### src/rtl/qtu_pkg.sv
// Shared types for the Q-table-update / find-my-best neighbor table.
// The age field exists only when QTU_AGING_EN is defined.
package qtu_pkg;

    localparam int QTU_WW    = 16;
    localparam int QTU_AGE_W = 4;

    typedef struct packed {
        logic [QTU_WW-1:0] id;
        logic [QTU_WW-1:0] hops;
        logic [QTU_WW-1:0] qval;
        logic [QTU_WW-1:0] energy;
        logic [QTU_WW-1:0] hopsCH;
        logic              valid;
`ifdef QTU_AGING_EN
        logic [QTU_AGE_W-1:0] age;
`endif
    } nbr_entry_t;

    typedef enum logic [2:0] {
        S_IDLE,
        S_SEARCH,
        S_WRITE,
        S_SCAN,
        S_DONE
    } qtu_state_e;

    localparam logic [QTU_WW-1:0] HOPS_INVALID = '1;

endpackage

### src/rtl/qtu_best_cmp.sv
// Next-hop ordering: fewer hops to CH, then larger Q, then smaller ID.
// Purely combinational.
module qtu_best_cmp #(
    parameter int W = 16
) (
    input  logic [W-1:0] cand_hops,
    input  logic [W-1:0] cand_q,
    input  logic [W-1:0] cand_id,
    input  logic [W-1:0] best_hops,
    input  logic [W-1:0] best_q,
    input  logic [W-1:0] best_id,
    output logic         beats
);

    always_comb begin
        beats = 1'b0;
        if (cand_hops < best_hops)
            beats = 1'b1;
        else if (cand_hops == best_hops) begin
            if (cand_q > best_q)
                beats = 1'b1;
            else if (cand_q == best_q && cand_id < best_id)
                beats = 1'b1;
        end
    end

endmodule

### src/rtl/qtu_neighbor_table.sv
// Neighbor table with insert/update by ID, heartbeat flush and best-next-hop scan.
// Define QTU_AGING_EN to age entries on heartbeat instead of flushing them.
module qtu_neighbor_table
    import qtu_pkg::*;
#(
    parameter int WORD_WIDTH = 16,
    parameter int NUM_NBR    = 32,
    parameter int AGE_MAX    = 3
) (
    input  logic                         clk,
    input  logic                         nrst,
    input  logic                         upd_valid,
    output logic                         upd_ready,
    input  logic [WORD_WIDTH-1:0]        fSourceID,
    input  logic [WORD_WIDTH-1:0]        fSourceHops,
    input  logic [WORD_WIDTH-1:0]        fQValue,
    input  logic [WORD_WIDTH-1:0]        fEnergyLeft,
    input  logic [WORD_WIDTH-1:0]        fHopsFromCH,
    input  logic [WORD_WIDTH-1:0]        fChosenCH,
    input  logic [WORD_WIDTH-1:0]        chosenCH,
    input  logic [WORD_WIDTH-1:0]        hopsFromCH,
    input  logic                         fmb_req,
    input  logic                         hb_reset,
    output logic [WORD_WIDTH-1:0]        nextHop,
    output logic [WORD_WIDTH-1:0]        nextHopCount,
    output logic                         nextHopValid,
    output logic [$clog2(NUM_NBR+1)-1:0] neighborCount,
    output logic                         tbl_drop,
    output logic                         done
);

    localparam int IW = $clog2(NUM_NBR);
    localparam int CW = $clog2(NUM_NBR+1);
    localparam logic [IW-1:0] LAST = IW'(NUM_NBR-1);

    nbr_entry_t tbl [NUM_NBR];
    nbr_entry_t cur;
    nbr_entry_t wr_e;
    qtu_state_e state, state_n;

    logic [IW-1:0]         idx;
    logic                  pending;
    logic [WORD_WIDTH-1:0] u_id, u_hops, u_q, u_en, u_hch;
    logic                  u_match;
    logic                  hit_found, free_found;
    logic [IW-1:0]         hit_idx, free_idx;
    logic [WORD_WIDTH-1:0] my_hops;
    logic                  best_found;
    logic [WORD_WIDTH-1:0] best_id, best_hops, best_q;
    logic                  cand, beats;
    logic                  unused_fields;

    assign cur  = tbl[idx];
    assign cand = cur.valid && (cur.hopsCH < my_hops);
    assign unused_fields = ^{cur.hops, cur.energy};

    qtu_best_cmp #(.W(WORD_WIDTH)) u_cmp (
        .cand_hops (cur.hopsCH),
        .cand_q    (cur.qval),
        .cand_id   (cur.id),
        .best_hops (best_hops),
        .best_q    (best_q),
        .best_id   (best_id),
        .beats     (beats)
    );

    always_comb begin
        wr_e        = '0;
        wr_e.id     = u_id;
        wr_e.hops   = u_hops;
        wr_e.qval   = u_q;
        wr_e.energy = u_en;
        wr_e.hopsCH = u_hch;
        wr_e.valid  = 1'b1;
    end

`ifdef QTU_AGING_EN
    logic [NUM_NBR-1:0] evict;
    logic [CW-1:0]      n_evict;
    logic               hop_evicted;

    // An entry dies on the heartbeat that would take its age to AGE_MAX.
    always_comb begin
        evict       = '0;
        n_evict     = '0;
        hop_evicted = 1'b0;
        for (int i = 0; i < NUM_NBR; i++) begin
            evict[i] = tbl[i].valid && (int'(tbl[i].age) + 1 >= AGE_MAX);
            if (evict[i]) begin
                n_evict = n_evict + CW'(1);
                if (nextHopValid && tbl[i].id == nextHop)
                    hop_evicted = 1'b1;
            end
        end
    end
`endif

    always_comb begin
        state_n = state;
        unique case (state)
            S_IDLE: begin
                if (upd_valid)
                    state_n = S_SEARCH;
                else if (pending || fmb_req)
                    state_n = S_SCAN;
            end
            S_SEARCH: if (idx == LAST) state_n = S_WRITE;
            S_WRITE:  state_n = S_IDLE;
            S_SCAN:   if (idx == LAST) state_n = S_DONE;
            S_DONE:   state_n = S_IDLE;
            default:  state_n = S_IDLE;
        endcase
        if (hb_reset)
            state_n = S_IDLE;
    end

    assign upd_ready = (state == S_IDLE) && !hb_reset;
    assign done = !hb_reset && (state == S_WRITE || state == S_DONE);
    assign tbl_drop = !hb_reset && (state == S_WRITE) && u_match
                      && !hit_found && !free_found;

    always_ff @(posedge clk) begin
        if (nrst) begin
            state         <= S_IDLE;
            idx           <= '0;
            pending       <= 1'b0;
            nextHop       <= '0;
            nextHopCount  <= '1;
            nextHopValid  <= 1'b0;
            neighborCount <= '0;
            u_id          <= '0;
            u_hops        <= '0;
            u_q           <= '0;
            u_en          <= '0;
            u_hch         <= '0;
            u_match       <= 1'b0;
            hit_found     <= 1'b0;
            free_found    <= 1'b0;
            hit_idx       <= '0;
            free_idx      <= '0;
            my_hops       <= '0;
            best_found    <= 1'b0;
            best_id       <= '0;
            best_hops     <= HOPS_INVALID;
            best_q        <= '0;
            for (int i = 0; i < NUM_NBR; i++)
                tbl[i] <= '0;
        end else if (hb_reset) begin
            state   <= S_IDLE;
            idx     <= '0;
            pending <= 1'b0;
`ifdef QTU_AGING_EN
            for (int i = 0; i < NUM_NBR; i++) begin
                if (evict[i])
                    tbl[i].valid <= 1'b0;
                else if (tbl[i].valid)
                    tbl[i].age <= tbl[i].age + 1'b1;
            end
            neighborCount <= neighborCount - n_evict;
            if (hop_evicted)
                nextHopValid <= 1'b0;
`else
            for (int i = 0; i < NUM_NBR; i++)
                tbl[i].valid <= 1'b0;
            neighborCount <= '0;
            nextHopValid  <= 1'b0;
`endif
        end else begin
            state <= state_n;
            if (state == S_IDLE && state_n == S_SCAN)
                pending <= 1'b0;
            else if (fmb_req)
                pending <= 1'b1;

            unique case (state)
                S_IDLE: begin
                    idx <= '0;
                    if (upd_valid) begin
                        u_id       <= fSourceID;
                        u_hops     <= fSourceHops;
                        u_q        <= fQValue;
                        u_en       <= fEnergyLeft;
                        u_hch      <= fHopsFromCH;
                        u_match    <= (fChosenCH == chosenCH);
                        hit_found  <= 1'b0;
                        free_found <= 1'b0;
                    end else if (pending || fmb_req) begin
                        my_hops    <= hopsFromCH;
                        best_found <= 1'b0;
                    end
                end
                S_SEARCH: begin
                    idx <= (idx == LAST) ? '0 : idx + 1'b1;
                    if (!hit_found && cur.valid && cur.id == u_id) begin
                        hit_found <= 1'b1;
                        hit_idx   <= idx;
                    end
                    if (!free_found && !cur.valid) begin
                        free_found <= 1'b1;
                        free_idx   <= idx;
                    end
                end
                S_WRITE: begin
                    if (u_match) begin
                        if (hit_found)
                            tbl[hit_idx] <= wr_e;
                        else if (free_found) begin
                            tbl[free_idx] <= wr_e;
                            neighborCount <= neighborCount + CW'(1);
                        end
                    end
                end
                S_SCAN: begin
                    idx <= (idx == LAST) ? '0 : idx + 1'b1;
                    if (cand && (!best_found || beats)) begin
                        best_found <= 1'b1;
                        best_id    <= cur.id;
                        best_hops  <= cur.hopsCH;
                        best_q     <= cur.qval;
                    end
                end
                S_DONE: begin
                    // A node one hop from its CH always forwards to the CH.
                    if (my_hops == WORD_WIDTH'(1)) begin
                        nextHop      <= chosenCH;
                        nextHopCount <= '0;
                        nextHopValid <= 1'b1;
                    end else if (best_found) begin
                        nextHop      <= best_id;
                        nextHopCount <= best_hops;
                        nextHopValid <= 1'b1;
                    end else
                        nextHopValid <= 1'b0;
                end
                default: ;
            endcase
        end
    end

endmodule

### config.mk
export PLATFORM = asap7
export DESIGN_NAME = qtu_neighbor_table
export DESIGN_NICKNAME = d
export VERILOG_FILES = /design/src/rtl/qtu_pkg.sv /design/src/rtl/qtu_best_cmp.sv /design/src/rtl/qtu_neighbor_table.sv
export SDC_FILE = /design/constraint.sdc
export NUM_CORES = 2
export LEC_CHECK = 0
export ABC_AREA = 1
export BUFFER_PORTS_ARGS = -buffer_cell BUFx4_ASAP7_75t_R
export CAP_MARGIN = 20
export CORE_MARGIN = 2
export CORE_UTILIZATION = 62
export CORNER = BC
export DETAILED_ROUTE_END_ITERATION = 16
export PLACE_DENSITY_LB_ADDON = 0.05
export SYNTH_ARGS = -nofsm -noshare
export SYNTH_HDL_FRONTEND = slang
export SYNTH_SLANG_ARGS = --single-unit
### constraint.sdc
# times in ps, capacitances in fF
create_clock -name clk -period 1130 [get_ports clk]
set_input_delay 169.5 -clock clk [delete_from_list [all_inputs] [get_ports clk]]
set_output_delay 169.5 -clock clk [all_outputs]
set_load 1 [all_outputs]
# --- After elaboration in Yosys (flattened, before gate mapping) ---
# Memory sizes are Yosys's and may differ from the RTL's. A register that Yosys moved wholly into a read port is not among the register bits.
# Cells that the tools add are included.
op_classes:
  n_addsub: 2
  n_lt_le_gt_ge: 4
  eq_ne: 17
  n_mux: 85
  n_bitwise: 35
  n_reduce_logical: 41
op_table:
  columns: ["op", "n"]
  rows:
  - ["$mux W81", 2]
  - ["$reduce_or A81 Y1", 2]
  - ["$eq A16 B16 Y1", 4]
  - ["$mux W16", 4]
  - ["$mux W1", 62]
  - ["$lt A16 B16 Y1", 3]
  - ["$or A1 B1 Y1", 32]
  - ["$mux W5", 5]
  - ["$eq A16 B1 Y1 const B", 1]
  - ["$gt A16 B16 Y1", 1]
  - ["$reduce_and A4 Y1", 4]
  - ["$mux W3", 5]
  - ["$reduce_and A3 Y1", 5]
  - ["$logic_and A1 B1 Y1", 13]
  - ["$ne A2 B2 Y1 const B", 6]
  - ["$pmux W5 S2", 1]
  - ["$eq A3 B2 Y1 const B", 3]
  - ["$pmux W3 S3", 1]
  - ["$reduce_bool A2 Y1", 4]
  - ["$add A6 B1 Y6 const B", 1]
  - ["$pmux W1 S2", 3]
  - ["$add A5 B1 Y5 const B", 1]
  - ["$eq A5 B5 Y1 const B", 1]
  - ["$logic_not A1 Y1", 5]
  - ["other kinds (9)", 15]
word_totals:
  register_bits: 206
  ram_bits: 2592
  input_bits: 133
  output_inout_bits: 42
  wordCells: 207
  n_memories: 1
mem_list:
  columns: ["memory", "words", "word_bits", "rd", "rd_ports_with_merged_regs", "wr", "line", "text"]
  rows:
  - ["tbl", 32, 81, 1, 1, 32, "qtu_neighbor_table.sv:36", "nbr_entry_t tbl [NUM_NBR];"]

# --- Depth between registers and ports, before layout ---
logic_depth:
  depth_word: 10
  mapped_depth: 25
  ltp_nobuf: 20

# --- Modules after synthesis ---
# A second synthesis with hierarchy kept.
hier_totals:
  hier_cells: 9890
  hier_area_um2: 1220.915
modules_own_cells:
  columns: ["mod", "n_inst", "cells_per_inst", "area_each_um2", "seq_area_each_um2"]
  rows:
  - ["qtu_neighbor_table", 1, 9650, 1197.557, 509.425]
  - ["qtu_best_cmp", 1, 240, 23.357, 0.000]

# --- Least setup slack after synthesis ---
# OpenSTA, ideal clock, no wires.
synth_path:
  path_type: "input to register"
  startpoint: "in nrst"
  endpoint: "mem tbl[18][44] in the netlist's numbering"
  setup_time_ps: 9.2
  arrival_ps: 419.7
  required_ps: 1120.8
  setup_slack_ps: 701.1
  stages: 14
  path_buffers: 4
  cell_sequence: "BUFx2 -> NOR2x1 -> NAND2x1 -> NOR2x1 -> AO21x1 -> INVx1 -> NAND2x1 -> NOR2x1 -> BUFx2 -> AND2x2 -> NOR2x1 -> BUFx2 -> BUFx2 -> AO32x1"
synth_rtl:
  columns: ["element", "line", "text"]
  rows:
  - ["start: declaration", "qtu_neighbor_table.sv:11", "input logic nrst,"]
  - ["end: declaration", "qtu_neighbor_table.sv:36", null]

==> results.json <==
{
  "status": "finished, violations left",
  "violations": "slew limit",
  "synth_area_um2": 1310,
  "p_comb_frac": 0.058,
  "num_rows": 169,
  "yosys.area.top_type": "DFFHQNx1",
  "nNetsFinal": 10148,
  "die_width_um": 50.0,
  "start_kind": "register",
  "postRouteAntennaNets": 0,
  "final_common_cell": "INVx1",
  "num_vias": 99034,
  "min_period_over_period": 0.789,
  "yosysUniqueCellTypes": 39,
  "relSlewSlack": -0.292,
  "clock-sinks": 1747,
  "cts_setup_buffers": 0,
  "m3_length_um": 18600,
  "layout_common_cells": "1948 x INVx1, 1742 x DFFHQNx1, 1544 x AO32x1",
  "grt_pass1_vias": 85207,
  "synth_area_per_cell_um2": 0.122,
  "fin_ws_ps": 239,
  "swShare": 0.223,
  "slowest_stage": "DFFHQNx3",
  "clock_path_buffers": 3,
  "grt_max_degree": 189,
  "routedWlPerCell_um": 3.47,
  "n_antenna_cell": 0,
  "period_needed_ps": 891,
  "p_leak_uw": 0.873,
  "powerDensity_nw_per_um2": 3670,
  "rsz0062_at_grt": "false",
  "core-area_um2": 2100,
  "cp.required_ps": 1201,
  "cpPeakStageDelay_ps": 85,
  "finalSetupTns_ps": 0,
  "hold_viol": 0,
  "crit_arrival_ps": 962,
  "worst_clock_skew_ps": 14.7,
  "drt-total-wl_um": 36500,
  "cpMostUsedCell": "AOI21x1",
  "h-tree-depth": 3,
  "cts_tree": "built",
  "io_pins": 175,
  "ys_seq_area_frac": 0.388,
  "first_pass_iters": 6,
  "cts-root-buf": "BUFx16f",
  "ctsResizeCount": 0,
  "m4_length_um": 5230,
  "fillCellCount": 11124,
  "p_clk_frac": 0.461,
  "drt-initial-drc-count": 2519,
  "cts-hold-fix-buffers": 0,
  "syn-instance-count": 10735,
  "route.top_layer_used": "M6",
  "syn_to_final_growth_pct": 0.942,
  "synth_area_leaders": "DFFHQNx1 39%, AO32x1 14%, AOI21x1 7.5%",
  "die_y_um": 50.0,
  "groute.usage.overall": 0.169,
  "ys_seq_elements": 1747,
  "layout-drive-gt1-share": 0.0908,
  "numCtsBuffers": 90,
  "tightestPinTransition_ps": 414,
  "utilization": 0.633,
  "synth_warnings": 1,
  "synthFlopType": "DFFHQNx1",
  "drv_slew": 129,
  "peakVddDrop_v": 0.00216,
  "insertion_delay_ps": 88,
  "post-route-drc-count": 0,
  "globalplace.congestion": 0.583,
  "wl_m2_um": 11600,
  "worst_hold_path_type": "reg -> reg",
  "port_buffers": 142,
  "start_util": 0.627,
  "pre_cts_ws_ps": 383,
  "fmax_ghz": 1.12,
  "synth_fp_nets": 10868,
  "async_flop_share": 0,
  "seq_area_um2": 510,
  "crit_chain": "INVx13 > BUFx24 > BUFx6f > BUFx6f > AO21x1 > AOI21x1 > OAI21x1 > AOI21x1 > OAI21x1 > NAND2x1 > XOR2x2 > NOR2x1 > INVx1 > NOR2x1 > NAND3x1 > NOR2x1 > OAI21x1 > AOI21x1 > BUFx3 > NAND3x1 > AOI21x1",
  "synthDominantCellAreaShare": 0.388,
  "internal_power_uw": 3790,
  "cts.clk_slew.worst_paths_ps": 14,
  "drv_cap": 0,
  "worst_setup_path_end_kind": "register",
  "path_class": "reg -> reg",
  "crit_fanout": 102,
  "multi_input_area_um2": 633,
  "holdWs_ps": 36.0,
  "p_sw_uw": 1080,
  "p_seq_frac": 0.481,
  "vias_per_cell": 9.42,
  "setup_viol": 0,
  "overflow": 0,
  "grt_pass1_wl_um": 52100,
  "place_hpwl_um": 19800,
  "fp.dieArea_um2": 2500
}
layout make-up:
class	instances	share of cell area
clock buffer	148	0.0389
clock inverter	21	0.00218
inverter	1956	0.0649
tap	423	0.00930
timing repair buffer	278	0.0241
sequential	1747	0.384
multi-input combinational	5942	0.477
power by group through the flow:
stage	clock (µW)	sequential, µW	combinational (µW)
after floorplan	0	2420	223
after global placement	0	2420	272
after detailed placement	0	2420	275
after CTS	2240	2350	276
after global routing	2310	2340	288
final	2240	2340	283
metrics by stage:
| stage | cells | total power, µW | instance area [µm²] |
|---|---|---|---|
| floorplan | 10735 | 2640 | 1310 |
| global placement | 10331 | 2700 | 1270 |
| detailed placement | 10339 | 2700 | 1270 |
| CTS | 10508 | 4870 | 1330 |
| global route | 10515 | 4930 | 1330 |
| finish | 10515 | 4870 | 1330 |
layer usage:
layer | GRT usage | up-vias
M1 | - | 35146
M2 | 0.379 | 54821
M3 | 0.369 | 8351
M4 | 0.0373 | 712
M5 | 0.0305 | 4
M6 | 0 | 0
M7 | 0 | -
kinds of logic after synthesis:
family                 synth area share
AO/OA/AOI/OAI                     0.335
buffers and inverters             0.132
AND/OR/NAND/NOR                   0.141
flip-flops                        0.388
XOR/XNOR                        0.00476
cell usage after synthesis (24+ instances only):
cell type,count
AND3x1,59
AND2x2,137
DFFHQNx1,1747
AOI21x1,850
NAND3x1,131
BUFx6f,36
AO32x1,1544
BUFx4f,29
BUFx2,788
XOR2x2,24
NAND2x1,910
AOI211x1,47
OA211x2,30
BUFx3,187
OAI21x1,642
INVx1,1953
AO21x1,552
OA21x2,222
NOR2x1,712
BUFx5,34
critical path: cells and delay by family (launching register included):
family | cells | cell delay, ps
buffers and inverters | 6 | 242
AOI/OAI and AO/OA | 8 | 122
DFF | 1 | 85
xor gates and xnor gates | 1 | 32
and+or+nand+nor | 6 | 130
sequential cells by signal, indices dropped and copies added, names as in the netlist, 5 cells and up, named ones only:
| name | flops |
|---|---|
| u_hch | 16 |
| best_hops | 16 |
| neighborCount | 6 |
| hit_idx | 5 |
| u_id | 16 |
| idx | 5 |
| my_hops | 16 |
| nextHop | 16 |
| nextHopCount | 16 |
| u_q | 16 |
| free_idx | 5 |
| best_q | 16 |
| best_id | 16 |
| tbl | 1568 |
final timing paths:
path | startpoint | to | slack [ps] | depth (start not counted)
worst max-delay path | register | best_q[15]$_SDFFE_PP0P_ | 239 | 21
worst min-delay path | free_idx[2]$_SDFFE_PP0P_ | free_idx[2]$_SDFFE_PP0P_ | 36 | 1
worst max register to register | register | best_q[15]$_SDFFE_PP0P_ | 239 | 21
worst min register to register | free_idx[2]$_SDFFE_PP0P_ | free_idx[2]$_SDFFE_PP0P_ | 36 | 1
Note: power is estimated with default switching activity, not from simulation.
